File: src/rtl/product_frame_receiver.sv
// Serial receiver for the booth multiplier's product link: start bit, DATA_BITS LSB-first
// payload bits, stop bit, one bit per CLK. Reassembles the product and counts good/bad frames.
module product_frame_receiver #(
    parameter int DATA_BITS = 8,
    parameter int CNT_WIDTH = 8
) (
    input  logic                   CLK,
    input  logic                   RST,
    input  logic                   rx,
    output logic [DATA_BITS-1:0]   product,
    output logic [DATA_BITS/2-1:0] product_hi,
    output logic [DATA_BITS/2-1:0] product_lo,
    output logic                   product_valid,
    output logic                   frame_err,
    output logic                   busy,
    output logic [CNT_WIDTH-1:0]   frame_cnt,
    output logic [CNT_WIDTH-1:0]   err_cnt
);

    localparam int IDX_W = (DATA_BITS > 1) ? $clog2(DATA_BITS) : 1;
    localparam logic [IDX_W-1:0] LAST_IDX = IDX_W'(DATA_BITS - 1);
    localparam logic [CNT_WIDTH-1:0] CNT_MAX = {CNT_WIDTH{1'b1}};

    typedef enum logic [1:0] {
        S_IDLE    = 2'd0,
        S_DATA    = 2'd1,
        S_STOP    = 2'd2,
        S_RECOVER = 2'd3
    } state_t;

    state_t                 state_q,     state_d;
    logic [DATA_BITS-1:0]   shift_q,     shift_d;
    logic [IDX_W-1:0]       idx_q,       idx_d;
    logic [DATA_BITS-1:0]   product_q,   product_d;
    logic                   valid_q,     valid_d;
    logic                   err_q,       err_d;
    logic [CNT_WIDTH-1:0]   frame_cnt_q, frame_cnt_d;
    logic [CNT_WIDTH-1:0]   err_cnt_q,   err_cnt_d;

    // State and datapath registers; reset discards any partial frame.
    always_ff @(posedge CLK or posedge RST) begin
        if (RST) begin
            state_q     <= S_IDLE;
            shift_q     <= {DATA_BITS{1'b0}};
            idx_q       <= {IDX_W{1'b0}};
            product_q   <= {DATA_BITS{1'b0}};
            valid_q     <= 1'b0;
            err_q       <= 1'b0;
            frame_cnt_q <= {CNT_WIDTH{1'b0}};
            err_cnt_q   <= {CNT_WIDTH{1'b0}};
        end else begin
            state_q     <= state_d;
            shift_q     <= shift_d;
            idx_q       <= idx_d;
            product_q   <= product_d;
            valid_q     <= valid_d;
            err_q       <= err_d;
            frame_cnt_q <= frame_cnt_d;
            err_cnt_q   <= err_cnt_d;
        end
    end

    // Next-state logic: every rising edge consumes exactly one line sample.
    always_comb begin
        state_d     = state_q;
        shift_d     = shift_q;
        idx_d       = idx_q;
        product_d   = product_q;
        valid_d     = 1'b0;
        err_d       = 1'b0;
        frame_cnt_d = frame_cnt_q;
        err_cnt_d   = err_cnt_q;
        case (state_q)
            S_IDLE: begin
                if (rx == 1'b0) begin
                    state_d = S_DATA;
                    idx_d   = {IDX_W{1'b0}};
                end else begin
                    state_d = S_IDLE;
                end
            end
            S_DATA: begin
                shift_d[idx_q] = rx;
                if (idx_q == LAST_IDX) begin
                    state_d = S_STOP;
                end else begin
                    idx_d = idx_q + IDX_W'(1);
                end
            end
            S_STOP: begin
                if (rx == 1'b1) begin
                    product_d   = shift_q;
                    valid_d     = 1'b1;
                    frame_cnt_d = frame_cnt_q + CNT_WIDTH'(1);
                    state_d     = S_IDLE;
                end else begin
                    err_d = 1'b1;
                    if (err_cnt_q != CNT_MAX) begin
                        err_cnt_d = err_cnt_q + CNT_WIDTH'(1);
                    end else begin
                        err_cnt_d = err_cnt_q;
                    end
                    state_d = S_RECOVER;
                end
            end
            // A held-low line (break) must go high before a new start bit is accepted.
            S_RECOVER: begin
                if (rx == 1'b1) begin
                    state_d = S_IDLE;
                end else begin
                    state_d = S_RECOVER;
                end
            end
            default: begin
                state_d = S_IDLE;
            end
        endcase
    end

    assign product       = product_q;
    assign product_hi    = product_q[DATA_BITS-1:DATA_BITS/2];
    assign product_lo    = product_q[DATA_BITS/2-1:0];
    assign product_valid = valid_q;
    assign frame_err     = err_q;
    assign busy          = (state_q == S_DATA) || (state_q == S_STOP);
    assign frame_cnt     = frame_cnt_q;
    assign err_cnt       = err_cnt_q;

endmodule

File: config.mk
export PLATFORM = ihp-sg13g2
export DESIGN_NAME = product_frame_receiver
export DESIGN_NICKNAME = d
export VERILOG_FILES = /design/src/rtl/product_frame_receiver.sv
export SDC_FILE = /design/constraint.sdc
export NUM_CORES = 1
export LEC_CHECK = 0
export BUFFER_PORTS_ARGS = -buffer_cell sg13g2_buf_4
export CAP_MARGIN = 10
export CORE_MARGIN = 25
export CORE_UTILIZATION = 55
export DETAILED_ROUTE_END_ITERATION = 12
export GPL_ROUTABILITY_DRIVEN = 0
export GPL_TIMING_DRIVEN = 1
export PLACE_DENSITY = 0.79
export SLEW_MARGIN = 20
export SYNTH_ARGS = -nofsm -noshare
export SYNTH_HDL_FRONTEND = slang
export SYNTH_SLANG_ARGS = --single-unit
File: constraint.sdc
create_clock -name CLK -period 1.2 [get_ports CLK]
set_input_delay 0.06 -clock CLK [delete_from_list [all_inputs] [get_ports CLK]]
set_output_delay 0.06 -clock CLK [all_outputs]
set_load 0.05 [all_outputs]
File: ihp-sg13g2_excerpts/config.mk
# From ihp-sg13g2/config.mk (excerpt)
# The design's config.mk overrides what is set with ?=.
export DONT_USE_CELLS += \
sg13g2_lgcp_1 \
sg13g2_sighold \
sg13g2_slgcp_1 \
sg13g2_dfrbp_2
export IO_PLACER_V ?= Metal2
export IO_PLACER_H ?= Metal3
export MIN_ROUTING_LAYER    ?= Metal2
export MAX_ROUTING_LAYER    ?= Metal5
File: ihp-sg13g2_excerpts/tech.lef
# From ihp-sg13g2/lef/sg13g2_tech.lef (excerpt)
LAYER Metal1
  TYPE ROUTING ;
  DIRECTION HORIZONTAL ;
  PITCH 0.42 ;
  WIDTH 0.16 ;
END Metal1
LAYER Metal2
  TYPE ROUTING ;
  DIRECTION VERTICAL ;
  PITCH 0.48 ;
  WIDTH 0.20 ;
END Metal2
LAYER Metal3
  TYPE ROUTING ;
  DIRECTION HORIZONTAL ;
  PITCH 0.42 ;
  WIDTH 0.20 ;
END Metal3
LAYER Metal4
  TYPE ROUTING ;
  DIRECTION VERTICAL ;
  PITCH 0.48 ;
  WIDTH 0.20 ;
END Metal4
LAYER Metal5
  TYPE ROUTING ;
  DIRECTION HORIZONTAL ;
  PITCH 0.42 ;
  WIDTH 0.20 ;
END Metal5
# From ihp-sg13g2/lef/sg13g2_stdcell.lef (excerpt)
SITE CoreSite
  CLASS CORE ;
  SIZE 0.48 BY 3.78 ;
END CoreSite
File: ihp-sg13g2_excerpts/setRC.tcl
# From ihp-sg13g2/setRC.tcl (excerpt)
# Resistance in kohm and capacitance in pF, per um of wire. Final timing uses extracted values instead.
set_layer_rc -layer Metal2 -resistance 2.53519E-03 -capacitance 1.69121E-04
set_layer_rc -layer Metal3 -resistance 1.54329E-03 -capacitance 1.82832E-04
set_layer_rc -layer Metal4 -resistance 6.31424E-04 -capacitance 1.66454E-04
set_layer_rc -layer Metal5 -resistance 6.84051E-04 -capacitance 8.57431E-05
set_wire_rc -signal -resistance 2.07259E-03 -capacitance 1.73072E-04
set_wire_rc -clock -resistance 2.48603E-03 -capacitance 1.44812E-04
File: ihp-sg13g2_excerpts/cells.lib
/* Excerpt of the cell library that the flow read, with its values unchanged. Cells: for some kinds
   of gate, the type with the most instances after synthesis (run 1). Some cells of the worst setup
   path after synthesis (run 1) are included. Delay tables are given for some arcs of that path, cut
   to the rows and columns near its slews and loads. Of an arc's conditions, only those that set its
   delay on the path are kept. Further tables are examples, with their first few index points only.
   Other cells, attributes and tables are omitted. */
/* ihp-sg13g2/lib/sg13g2_stdcell_typ_1p20V_25C.lib */
library (sg13g2_stdcell_typ_1p20V_25C) {
  delay_model : table_lookup;
  capacitive_load_unit (1,pf);
  leakage_power_unit : "1pW";
  time_unit : "1ns";
  voltage_unit : "1V";
  input_threshold_pct_fall : 50;
  input_threshold_pct_rise : 50;
  nom_temperature : 25;
  nom_voltage : 1.2;
  output_threshold_pct_fall : 50;
  output_threshold_pct_rise : 50;
  slew_lower_threshold_pct_fall : 20;
  slew_lower_threshold_pct_rise : 20;
  slew_upper_threshold_pct_fall : 80;
  slew_upper_threshold_pct_rise : 80;
  operating_conditions (sg13g2_stdcell_typ_1p20V_25C) {
    process : 1;
    temperature : 25;
    voltage : 1.2;
  }
  power_lut_template (POWER_7x7ds1) {
    variable_1 : input_transition_time;
    variable_2 : total_output_net_capacitance;
  }
  lu_table_template (TIMING_DELAY_7x7ds1) {
    variable_1 : input_net_transition;
    variable_2 : total_output_net_capacitance;
  }
  power_lut_template (passive_POWER_7x1ds1) {
    variable_1 : input_transition_time;
  }
  cell (sg13g2_and4_1) {
    area : 14.5152;
    pin (X) {
      direction : "output";
      function : "(A*B*C*D)";
      timing () {
        related_pin : "B";
        timing_sense : positive_unate;
        timing_type : combinational;
        cell_rise (TIMING_DELAY_7x7ds1) {
          index_1 ("0.174, 0.3294");
          index_2 ("0.001, 0.0234, 0.039");
          values ( \
            "0.18056, 0.26552, 0.311143", \
            "0.217087, 0.304998, 0.350972" \
          );
        }
      }
    }
    pin (A) {
      direction : "input";
      capacitance : 0.00236977;
    }
    pin (B) {
      direction : "input";
      capacitance : 0.00249579;
    }
    pin (C) {
      direction : "input";
      capacitance : 0.00249119;
    }
    pin (D) {
      direction : "input";
      capacitance : 0.00249915;
    }
  }
  cell (sg13g2_buf_1) {
    area : 7.2576;
    cell_leakage_power : 110.317;
    pin (X) {
      direction : "output";
      function : "A";
    }
    pin (A) {
      direction : "input";
      capacitance : 0.00226339;
    }
  }
  cell (sg13g2_dfrbpq_1) {
    area : 48.9888;
    cell_leakage_power : 510.516;
    pin (Q) {
      direction : "output";
      function : "IQ";
      timing () {
        related_pin : "CLK";
        timing_sense : non_unate;
        timing_type : rising_edge;
        cell_rise (TIMING_DELAY_7x7ds1) {
          index_1 ("0.0186, 0.0966");
          index_2 ("0.039, 0.0648, 0.108, 0.18");
          values ( \
            "0.264872, 0.336742, 0.456284, 0.655461", \
            "0.303134, 0.374646, 0.494267, 0.693571" \
          );
        }
      }
    }
    pin (CLK) {
      direction : "input";
      capacitance : 0.00276968;
      internal_power () {
        rise_power (passive_POWER_7x1ds1) {
          index_1 ("0.0186, 0.0966");
          values ( \
            "0.0110468, 0.0106605" \
          );
        }
      }
    }
    pin (D) {
      direction : "input";
      capacitance : 0.00141962;
    }
    pin (RESET_B) {
      direction : "input";
      capacitance : 0.00508666;
    }
    ff (IQ,IQN) {
      clear : "RESET_B'";
      clocked_on : "CLK";
      next_state : "D";
    }
  }
  cell (sg13g2_inv_1) {
    area : 5.4432;
    cell_leakage_power : 63.0032;
    pin (Y) {
      direction : "output";
      function : "!(A)";
    }
    pin (A) {
      direction : "input";
      capacitance : 0.00286745;
    }
  }
  cell (sg13g2_mux2_1) {
    area : 18.144;
    cell_leakage_power : 246.339;
    pin (X) {
      direction : "output";
      function : "(!S*A0)+(S*A1)";
      timing () {
        related_pin : "S";
        timing_sense : negative_unate;
        timing_type : combinational;
        when : "(A0 * !A1)";
        cell_rise (TIMING_DELAY_7x7ds1) {
          index_1 ("0.0966, 0.174");
          index_2 ("0.001, 0.0234");
          values ( \
            "0.148863, 0.218209", \
            "0.169573, 0.238893" \
          );
        }
      }
      internal_power () {
        related_pin : "S";
        rise_power (POWER_7x7ds1) {
          index_1 ("0.0186, 0.0966, 0.174");
          index_2 ("0.001, 0.0234, 0.039");
          values ( \
            "0.00907677, 0.00945737, 0.00948487", \
            "0.00898543, 0.00934673, 0.00940513", \
            "0.00895423, 0.00924473, 0.00930633" \
          );
        }
      }
    }
    pin (A0) {
      direction : "input";
      capacitance : 0.00278055;
    }
    pin (A1) {
      direction : "input";
      capacitance : 0.00288461;
    }
    pin (S) {
      direction : "input";
      capacitance : 0.00505031;
    }
  }
  cell (sg13g2_nand2_1) {
    area : 7.2576;
    cell_leakage_power : 81.2456;
    pin (Y) {
      direction : "output";
      function : "!(A*B)";
    }
    pin (A) {
      direction : "input";
      capacitance : 0.00288593;
    }
    pin (B) {
      direction : "input";
      capacitance : 0.00297812;
    }
  }
  cell (sg13g2_nand4_1) {
    area : 10.8864;
    pin (Y) {
      direction : "output";
      function : "!(A*B*C*D)";
      timing () {
        related_pin : "D";
        timing_sense : negative_unate;
        timing_type : combinational;
        cell_fall (TIMING_DELAY_7x7ds1) {
          index_1 ("0.0186, 0.0966");
          index_2 ("0.001, 0.0234, 0.039");
          values ( \
            "0.0829563, 0.26089, 0.383439", \
            "0.108794, 0.289985, 0.412895" \
          );
        }
      }
    }
    pin (A) {
      direction : "input";
      capacitance : 0.00287103;
    }
    pin (B) {
      direction : "input";
      capacitance : 0.00301034;
    }
    pin (C) {
      direction : "input";
      capacitance : 0.00302907;
    }
    pin (D) {
      direction : "input";
      capacitance : 0.00299934;
    }
  }
}
# Cells and area after synthesis (run 1), for the excerpt's cell types
[synth_cells_by_type] lib_cell="dfrbpq_1" n=39 total_area_um2=1910.6
[synth_cells_by_type] lib_cell="mux2_1" n=21 total_area_um2=381.0
[synth_cells_by_type] lib_cell="inv_1" n=10 total_area_um2=54.4
[synth_cells_by_type] lib_cell="buf_1" n=9 total_area_um2=65.3
[synth_cells_by_type] lib_cell="nand2_1" n=8 total_area_um2=58.1
[synth_cells_by_type] lib_cell="nand4_1" n=6 total_area_um2=65.3
[synth_cells_by_type] lib_cell="and4_1" n=1 total_area_um2=14.5
[synth_cells_by_type] lib_cell="types not in the excerpt (22)" n=66 total_area_um2=776.5
[synth_cells_by_type] lib_cell="all cells" n=160 total_area_um2=3325.8

# Worst setup path after synthesis (run 1), arc by arc
# OpenSTA, ideal clock, no wires.
[synth_launch] kind="flip-flop to flip-flop" launch_clk_at_ns=0.0000
[synth_path_arcs] lib_cell="dfrbpq_1" pins="CLK->Q" edges="rise->rise" in_slew_ns=0.0000 fanout=8 load_pF=0.0704 arc_delay_ns=0.3431
[synth_path_arcs] lib_cell="and4_1" pins="B->X" edges="rise->rise" in_slew_ns=0.2913 fanout=1 load_pF=0.0031 arc_delay_ns=0.2164
[synth_path_arcs] lib_cell="nand4_1" pins="D->Y" edges="rise->fall" in_slew_ns=0.0457 fanout=2 load_pF=0.0082 arc_delay_ns=0.1492
[synth_path_arcs] lib_cell="mux2_1" pins="S->X" edges="fall->rise" in_slew_ns=0.1626 fanout=1 load_pF=0.0014 arc_delay_ns=0.1678
[synth_path_end] arrival_time_ns=0.8764 required_time_ns=1.0782 slack_ns=0.2018

==> flow_metrics.env, run 1 <==
export IMPL_status="finished clean"
export IMPL_grt_max_degree=9
export IMPL_critPathMaxFanout=8
export IMPL_drive_above_1_share_pct=28.78
export IMPL_power_switching_share_pct=31.63
export IMPL_worstSkewPairLatency_ns=0.22
export IMPL_regArea_sq_mm=0.001911
export IMPL_die_area_sq_mm=0.01632
export IMPL_gr_usage_metal4_pct=0
export IMPL_first_pass_iters=4
export IMPL_antenna_found_initial=0
export IMPL_fin_worst_skew_ns=0.003644
export IMPL_io_pins=38
export IMPL_multiInputGateArea_sq_mm=0.001210
export IMPL_place_inst=195
export IMPL_die_h_um=127.8
export IMPL_cp_start_kind="register"
export IMPL_leakage_nw=147.5
export IMPL_slew_violations=0
export IMPL_yosysMostFrequentCell="dfrbpq_1"
export IMPL_cts_path_max_buffers=2
export IMPL_clkSlewWorstSetupHoldPaths_ns=0.04
export IMPL_taps=0
export IMPL_p_switching_mw=1.548
export IMPL_fp_dieW_um=127.8
export IMPL_fanout_violations=0
export IMPL_num_rows=20
export IMPL_cts_tree="done"
export IMPL_grt_pass1_wl_mm=8.445
export IMPL_diodes=0
export IMPL_synth_common_cells="dfrbpq_1, mux2_1, inv_1, buf_1, nand2_1"
export IMPL_synth_cell_area_sq_mm=0.003326
export IMPL_synth_distinct_cells=29
export IMPL_crit_path_end_kind="register"
export IMPL_n_fill_cell=267
export IMPL_max_freq_ghz=1.038
export IMPL_clkSinkCount=39
export IMPL_r2r_slack_ns=0.24
export IMPL_initial_core_util_pct=56.93
export IMPL_cts_root_buf="buf_4"
export IMPL_io_buffers=37
export IMPL_use_metal3_pct=7.650
export IMPL_worst_ep_required_time_ns=1.30
export IMPL_ys_seq_area_share_pct=57.45
export IMPL_worstMarginPinSlew_ns=0.2441
export IMPL_drtIter0Drc=100
export IMPL_power_clock_fraction_pct=11.2
export IMPL_hold_viol_final=0
export IMPL_peakVddDrop_uv=8438
export IMPL_fin_crit_sh_pct=80.28
export IMPL_period_minus_slack_ns=0.9634
export IMPL_finalSetupTns_ns=0
export IMPL_synth_area_leaders="dfrbpq_1, mux2_1, buf_8"
export IMPL_hold_class="input pin to register"
export IMPL_setup_viol=0
export IMPL_drt_total_wl_mm=5.331
export IMPL_grt_pass1_vias=1316
export IMPL_cts_resized_gates=0
export IMPL_routedWlPerCell_um=26.00
export IMPL_gr_total_overflow=0
export IMPL_grt_busiest_layer="Metal2"
export IMPL_num_vias=1271
export IMPL_antenna_left=0
export IMPL_h_tree_depth=3
export IMPL_numCtsBuffers=9
export IMPL_slowest_stage="dfrbpq_1"
export IMPL_slew_headroom_pct=90.26
export IMPL_synth_fp_nets=163
export IMPL_groute_usage_overall_pct=4.835
export IMPL_finalNonFillerCells=205
export IMPL_synth_seq_cells=39
export IMPL_max_stage_delay_ns=0.26
export IMPL_nNetsFinal=209
export IMPL_grtUsagemetal2_pct=12.22
export IMPL_internal_power_mw=3.345
export IMPL_area_delta_synth_final_pct=18.77
export IMPL_fin_ws_ns=0.2366
export IMPL_cts_setup_buffers=0
export IMPL_yosys_area_top_type_share_pct=57.45
export IMPL_max_cap_violations=0
export IMPL_comb_power_share_pct=34.8
export IMPL_synth_cells=160
export IMPL_path_class="register to register"
export IMPL_pwr_share_seq_pct=54.1
export IMPL_worstPathArrival_ns=1.07
export IMPL_avgSynthCellArea_sq_um=20.79
export IMPL_yosysTopAreaCell="dfrbpq_1"
export IMPL_yosysWarnings=1
export IMPL_cellPowerDensity_mw_per_mm2=1239
export IMPL_synth_main_ff_cell="dfrbpq_1"
export IMPL_crit_chain="nor2b_2 -> nand4_1 -> mux2_1"
export IMPL_postCtsHoldBufs=0
export IMPL_hpwl_mm=4.229
export IMPL_drc=0
export IMPL_viasPerCell=6.200
export IMPL_core_region_area_sq_mm=0.005842
export IMPL_rsz0062_at_grt="false"
export IMPL_pre_cts_slack_ns=0.2510
[placed cells by master (no fill, tap or decap), types with 2 or more instances in the layout]
cell      Yosys  routed
and2_1        3       3
and3_1        3       3
a21o_1        2       2
nor3_1        6       6
nand3b_1      2       2
nor2_1        5       5
xnor2_1       4       4
nand3_1       5       5
nor4_2        3       3
nand2b_1      2       2
o21ai_1       7       7
nor2b_2       2       2
xor2_1        4       4
nand2b_2      2       2
buf_1         9       7
nand2_1       8       8
inv_1        10      11
buf_2         0       3
a21oi_1       7       7
buf_4         1      46
mux2_1       21      21
nand4_1       6       6
dfrbpq_1     39      39
[worst paths after layout]
path / cells past startpoint / end / start
setup reg to reg: 3 / err_cnt[6]$_DFFE_PP0P_ / state_q[1]$_DFFE_PP0P_
hold reg to reg: 1 / frame_cnt[7]$_DFFE_PP0P_ / frame_cnt[7]$_DFFE_PP0P_
hold / removal: 3 / frame_cnt[1]$_DFFE_PP0P_ / rx
min in group asynchronous: 2 / state_q[1]$_DFFE_PP0P_ / RST
setup / recovery: 3 / err_cnt[6]$_DFFE_PP0P_ / state_q[1]$_DFFE_PP0P_
max in group asynchronous: 3 / idx_q[2]$_DFFE_PP0P_ / RST
[flip-flops by register name (all words and copies together) (netlist names)]
signal / flops
frame_cnt: 8
shift_q: 8
frame_err: 1
product_valid: 1
idx_q: 3
err_cnt: 8
product: 8
state_q: 2
[routing by layer]
layer | vias up | wire [um] | share of wire, %
Metal3 | 6 | 2422 | 45
Metal5 | - | 0 | 0
Metal2 | 597 | 2845 | 53
Metal1 | 668 | - | -
Metal4 | 0 | 62 | 1.2
[layout make-up]
class	count	area share, %
clock inverter	1	0.1378
timing repair buffer	48	16.17
sequential	39	48.37
multi-input combinational	98	30.64
inverter	10	1.378
clock buffer	9	3.307
[critical path: cells and delay by family, from the launching register on]
kind | cells | cell delay, ns
and+or+nand+nor | 2 | 0.42
muxes | 1 | 0.17
DFF | 1 | 0.26
[power groups by stage]
stage | clock network, mW | logic (mW) | registers (mW)
after floorplan | 0 | 0.874 | 2.97
after global placement | 0 | 1.72 | 2.65
after detailed placement | 0 | 1.72 | 2.67
after CTS | 0.568 | 1.73 | 2.65
after global routing | 0.624 | 1.82 | 2.70
final | 0.546 | 1.70 | 2.65
[kinds of logic after synthesis]
family | synth area share, %
buffers and inverters | 6.165
AO/OA/AOI/OAI | 4.909
XOR/XNOR | 3.492
AND/OR/NAND/NOR | 16.53
flip-flops | 57.45
multiplexers | 11.46
[stage by stage]
step | instance area, sq um | total power [mW] | utilization [%] | hold WS (ns)
after floorplan | 3326 | 3.844 | - | 0.2554
after global routing | 3950 | 5.140 | 67.61 | 0.04884
after global placement | 3814 | 4.370 | 65.28 | 0.2687
after detailed placement | 3814 | 4.395 | 65.28 | 0.2861
final | 3950 | 4.893 | 67.61 | 0.05449
after CTS | 3950 | 4.950 | 67.61 | 0.04986
Note: power is estimated with default switching activity, not from simulation.
==> run 2, diff against run 1 <==
- ABC_AREA: not set -> 1
- CORE_UTILIZATION: 55 -> 54
- clock period: 1.2 -> 1 ns (I/O delays scaled with it)
==> run 2 against run 1 <==
Critical path depth rose by 3. The run now ends with negative setup slack unresolved. Design area rose by 2.1%. Combinational power rose by 39%. Hold slack improved by 0.20 ns. Final cell count rose by 19%. Via count rose by 7.6%.
==> flow_metrics.env, run 2 <==
export IMPL_synthXorXnorAreaFrac_pct=4.176
export IMPL_crit_cells=6
export IMPL_gr_total_overflow=0
export IMPL_synth_fp_nets=177
export IMPL_taps=0
export IMPL_synth_distinct_cells=20
export IMPL_cts_path_max_buffers=2
export IMPL_nNetsFinal=241
export IMPL_synth_common_cells="dfrbpq_1, nand2_1, nand3_1, inv_1, nor2_1"
export IMPL_synthSimpleGateAreaFrac_pct=18.56
export IMPL_num_vias=1367
export IMPL_core_region_area_sq_mm=0.005412
export IMPL_avgSynthCellArea_sq_um=17.98
export IMPL_synth_compound_area_share_pct=5.857
export IMPL_path_buf_inv=0
export IMPL_max_stage_delay_ns=0.19
export IMPL_setup_viol=2
export IMPL_slowest_stage="dfrbpq_2"
export IMPL_synth_area_leaders="dfrbpq_1, nand3_1, nand2_1"
export IMPL_violations="negative setup slack"
export IMPL_fin_crit_sh_pct=100.6
export IMPL_cp_start_kind="register"
export IMPL_yosysTopAreaCell="dfrbpq_1"
export IMPL_slew_headroom_pct=91.21
export IMPL_antenna_found_initial=0
export IMPL_num_rows=19
export IMPL_fp_dieW_um=126.1
export IMPL_numCtsBuffers=9
export IMPL_leakage_nw=113.8
export IMPL_synth_cell_area_sq_mm=0.003128
export IMPL_diodes=0
export IMPL_cellPowerDensity_mw_per_mm2=1563
export IMPL_first_pass_iters=4
export IMPL_drive_above_1_share_pct=27.57
export IMPL_area_delta_synth_final_pct=28.89
export IMPL_yosysMostFrequentCell="dfrbpq_1"
export IMPL_layout_commonest_cell="buf_4"
export IMPL_grt_max_degree=9
export IMPL_ys_seq_area_share_pct=61.08
export IMPL_io_pins=38
export IMPL_fanout_violations=0
export IMPL_period_minus_slack_ns=1.006
export IMPL_worst_ep_required_time_ns=1.10
export IMPL_max_freq_ghz=0.9945
export IMPL_drc=0
export IMPL_synth_cells=174
export IMPL_die_h_um=126.1
export IMPL_die_area_sq_mm=0.01590
export IMPL_h_tree_depth=3
export IMPL_fin_worst_skew_ns=0.008051
export IMPL_critPathMaxFanout=6
export IMPL_rsz0062_at_grt="true"
export IMPL_routedWlPerCell_um=24.01
export IMPL_hold_viol_final=0
export IMPL_grt_pass1_wl_mm=9.028
export IMPL_finalSetupTns_ns=-0.009991
export IMPL_regArea_sq_mm=0.001921
export IMPL_yosys_area_top_type_share_pct=61.08
export IMPL_path_class="register to register"
export IMPL_drtIter0Drc=34
export IMPL_cts_root_buf="buf_4"
export IMPL_antenna_left=0
export IMPL_fin_ws_ns=-0.005562
export IMPL_worstSkewPairLatency_ns=0.22
export IMPL_initial_core_util_pct=57.79
export IMPL_io_buffers=37
export IMPL_ff2ff_path_depth=6
export IMPL_viasPerCell=5.626
export IMPL_hold_class="input pin to asynchronous set/reset pin"
export IMPL_muxShareOfSynthArea_pct=4.640
export IMPL_hpwl_mm=4.500
export IMPL_utilization_pct=74.49
export IMPL_cts_tree="done"
export IMPL_synth_comb_area_leader="simple AND/OR/NAND/NOR gates"
export IMPL_max_cap_violations=0
export IMPL_crit_path_end_kind="register"
export IMPL_grt_pass1_vias=1399
export IMPL_n_fill_cell=242
export IMPL_clkSinkCount=39
export IMPL_cp_top_family="simple AND/OR/NAND/NOR gates"
export IMPL_peakVddDrop_uv=11770
export IMPL_synth_seq_cells=39
export IMPL_p_total_mw=6.301
export IMPL_worstPathArrival_ns=1.11
export IMPL_slew_violations=0
export IMPL_status="complete, but fails checks"
export IMPL_yosysWarnings=1
export IMPL_crit_chain="nand3_1 -> nor3_2 -> nand3_1 -> nand2_2 -> nand3_1 -> nand2_1"
export IMPL_finalInstanceArea_sq_mm=0.004032
export IMPL_mostFrequentLayoutCells="buf_4, dfrbpq_1, buf_1"
export IMPL_worstMarginPinSlew_ns=0.2205
export IMPL_multiInputGateArea_sq_mm=0.001072
export IMPL_groute_usage_overall_pct=5.220
export IMPL_clkSlewWorstSetupHoldPaths_ns=0.04
export IMPL_synth_main_ff_cell="dfrbpq_1"
export IMPL_crit_top_cell="nand3_1"
export IMPL_pre_cts_slack_ns=0.004059
export IMPL_placed_area_sq_mm=0.003745
export IMPL_drt_total_wl_mm=5.835
[run 2: kinds of logic (layout without fill, tap and decap cells)]
kind of cell           count (synthesis)  count (layout)
AO/OA/AOI/OAI                         20              20
XOR/XNOR                               9               9
buffers and inverters                 29              98
flip-flops                            39              39
multiplexers                           8               8
AND/OR/NAND/NOR                       69              69
[run 2: cell type report]
cell class                      count  area share [%]
Inverter                           19           2.610
Clock buffer                       15           4.320
Timing Repair Buffer               63           18.68
Multi-Input combinational cell    106           26.60
Sequential cell                    39           47.66
Clock inverter                      1          0.1350
[run 2: where the power goes]
group	total (mW)	internal [mW]	switching [mW]
logic	2.36	0.883	1.48
registers	3.19	2.90	0.288
clock network	0.749	0.400	0.349
[run 2: final timing paths]
path | from | slack [ns] | to
min in group CLK | frame_cnt[7]$_DFFE_PP0P_ | 0.28 | frame_cnt[7]$_DFFE_PP0P_
max in group asynchronous | RST | 0.61 | err_cnt[4]$_DFFE_PP0P_
min | RST | 0.26 | idx_q[2]$_DFFE_PP0P_
max reg2reg | err_cnt[0]$_DFFE_PP0P_ | -0.006 | err_cnt[5]$_DFFE_PP0P_
max | err_cnt[0]$_DFFE_PP0P_ | -0.006 | err_cnt[5]$_DFFE_PP0P_
min reg2reg | frame_cnt[7]$_DFFE_PP0P_ | 0.28 | frame_cnt[7]$_DFFE_PP0P_
[run 2: routing by layer]
metal | share of wire, % | GRT usage [%] | routed length, um | vias to the layer above
Metal5 | 0 | 0 | 0 | -
Metal4 | 2.2 | 0 | 126 | 0
Metal3 | 42 | 8.288 | 2423 | 31
Metal2 | 56 | 13.15 | 3285 | 604
Metal1 | - | - | - | 732
[run 2: what timing repair did]
item | in CTS | in global routing
resized for setup | 3 | 9
hold endpoints to repair | 1 | 0
hold buffers | 1 | 0
setup buffers | 0 | 6
pin swaps | 0 | 3
setup endpoints to repair | 5 | 23
[run 2: worst reg2reg max path, stage by stage (launching register included)]
cell      delay (ns)
dfrbpq_2        0.19
nand3_1         0.13
nor3_2          0.14
nand3_1         0.17
nand2_2         0.11
nand3_1         0.10
nand2_1         0.05
[run 2: per-stage QoR]
stage,hold slack (ns),std cells
floorplan,0.1326,174
global placement,0.2226,220
detailed placement,0.2297,220
CTS,0.2531,237
global route,0.2693,243
finish,0.2568,243
==> run 3, diff against run 2 <==
- CORE_MARGIN: 25 -> 30
==> run 3 against run 2 <==
The run now ends clean. Non-clock buffer count is the same. Sequential power about the same. Global-route usage down 0.76 points. Critical endpoint is now err_cnt[7]$_DFFE_PP0P_. Total power decreased by 0.31%.
==> flow_metrics.env, run 3 (synthesized netlist as in run 2, its figures left out) <==
export IMPL_p_total_mw=6.281
export IMPL_cts_tree="done"
export IMPL_setup_viol=0
export IMPL_rsz0062_at_grt="true"
export IMPL_routedWlPerCell_um=23.51
export IMPL_cp_start_kind="register"
export IMPL_io_pins=38
export IMPL_taps=0
export IMPL_n_fill_cell=256
export IMPL_worstMarginPinSlew_ns=0.2093
export IMPL_diodes=0
export IMPL_numCtsBuffers=9
export IMPL_drtIter0Drc=60
export IMPL_grt_pass1_vias=1403
export IMPL_crit_path_end_kind="register"
export IMPL_drc=0
export IMPL_status="finished clean"
export IMPL_period_minus_slack_ns=0.9962
export IMPL_slew_violations=0
export IMPL_multiInputGateArea_sq_mm=0.001058
export IMPL_mostFrequentLayoutCells="buf_4, dfrbpq_1, buf_1"
export IMPL_num_vias=1373
export IMPL_regArea_sq_mm=0.001921
export IMPL_grt_pass1_wl_mm=9.007
export IMPL_die_area_sq_mm=0.01853
export IMPL_fp_dieW_um=136.1
export IMPL_critPathMaxFanout=3
export IMPL_peakVddDrop_uv=7508
export IMPL_first_pass_iters=4
export IMPL_finalNonFillerCells=243
export IMPL_clkSlewWorstSetupHoldPaths_ns=0.04
export IMPL_slew_headroom_pct=91.65
export IMPL_viasPerCell=5.650
export IMPL_cts_root_buf="buf_4"
export IMPL_antenna_left=0
export IMPL_worstPathArrival_ns=1.10
export IMPL_fin_crit_sh_pct=99.62
export IMPL_nNetsFinal=241
export IMPL_clkSinkCount=39
export IMPL_drive_above_1_share_pct=28.40
export IMPL_pre_cts_slack_ns=0.007485
export IMPL_grt_max_degree=9
export IMPL_gr_total_overflow=0
export IMPL_core_region_area_sq_mm=0.005734
export IMPL_initial_core_util_pct=54.56
export IMPL_die_h_um=136.1
export IMPL_finalSetupTns_ns=0
export IMPL_drt_total_wl_mm=5.714
export IMPL_cts_path_max_buffers=2
export IMPL_hold_class="input pin to asynchronous set/reset pin"
export IMPL_groute_usage_overall_pct=4.460
export IMPL_hold_viol_final=0
export IMPL_fin_worst_skew_ns=0.006556
export IMPL_finalInstanceArea_sq_mm=0.004050
export IMPL_max_cap_violations=0
export IMPL_cellPowerDensity_mw_per_mm2=1551
export IMPL_area_delta_synth_final_pct=29.47
export IMPL_max_freq_ghz=1.004
export IMPL_antenna_found_initial=0
export IMPL_placed_area_sq_mm=0.003774
export IMPL_num_rows=20
export IMPL_h_tree_depth=3
export IMPL_io_buffers=37
export IMPL_path_class="register to register"
export IMPL_worstSkewPairLatency_ns=0.22
export IMPL_leakage_nw=136.1
export IMPL_hpwl_mm=4.445
export IMPL_fanout_violations=0
export IMPL_place_inst=219
export IMPL_layout_commonest_cell="buf_4"
export IMPL_fin_ws_ns=0.003820
export IMPL_worst_ep_required_time_ns=1.10
[run 3: cell types whose count changed in the layout (fill, tap and decap cells not counted), moves of 2 or more]
cell    previous run  this run
nor2_2             6         4
buf_2              2         6
buf_1             27        22
nor2_1             7         9
buf_8              0         2
[run 3: stage by stage]
stage,utilization (%),hold slack (ns)
after floorplan,-,0.1326
after global placement,65.82,0.2227
after detailed placement,65.82,0.2289
after CTS,69.37,0.1620
after global routing,70.63,0.1571
final,70.63,0.1667
[run 3: timing repair]
action / CTS / global route
hold buffers: 1 / 0
resized for setup: 2 / 7
setup buffers: 0 / 7
setup endpoints to repair: 1 / 23
endpoints found under the hold margin: 1 / 0
pin swaps: 0 / 10
[run 3: layer usage]
metal	share of wire, %	up-vias	global-route usage (%)	wire (um)
Metal1	-	732	-	-
Metal2	57	625	11.52	3269
Metal3	42	16	6.836	2378
Metal4	1.2	0	0.02544	66
Metal5	0	-	0	0
[run 3: path summary, 6_finish.rpt]
kind	startpoint	cells after the start	end	slack, ns
min in group CLK	shift_q[6]$_DFFE_PP0P_	2	shift_q[6]$_DFFE_PP0P_	0.29
max	err_cnt[0]$_DFFE_PP0P_	6	err_cnt[7]$_DFFE_PP0P_	0.004
max in group asynchronous	RST	4	shift_q[1]$_DFFE_PP0P_	0.51
max reg2reg	err_cnt[0]$_DFFE_PP0P_	6	err_cnt[7]$_DFFE_PP0P_	0.004
min	RST	2	frame_err$_DFF_PP0_	0.17
min reg2reg	shift_q[6]$_DFFE_PP0P_	2	shift_q[6]$_DFFE_PP0P_	0.29
[run 3: power by group]
part	switching, mW	total, mW	internal (mW)
registers	0.279	3.18	2.90
logic	1.47	2.35	0.880
clock network	0.352	0.752	0.400
total	2.10	6.28	4.18
[run 3: area by class of cell]
| cell class | instances | share of cell area [%] |
|---|---|---|
| flip-flops and latches | 39 | 47.45 |
| repair buffers | 63 | 19.40 |
| multi-input cells | 106 | 26.12 |
| inverters | 19 | 2.599 |
| clock buffers | 15 | 4.301 |
| clock inverters | 1 | 0.1344 |
[run 3: worst max-delay path, cell delays in order (launching register included)]
cell	delay, ns
dfrbpq_2	0.19
nand3_1	0.14
nor3_2	0.16
nand3_1	0.14
buf_1	0.10
nor2b_1	0.07
nand2b_1	0.08
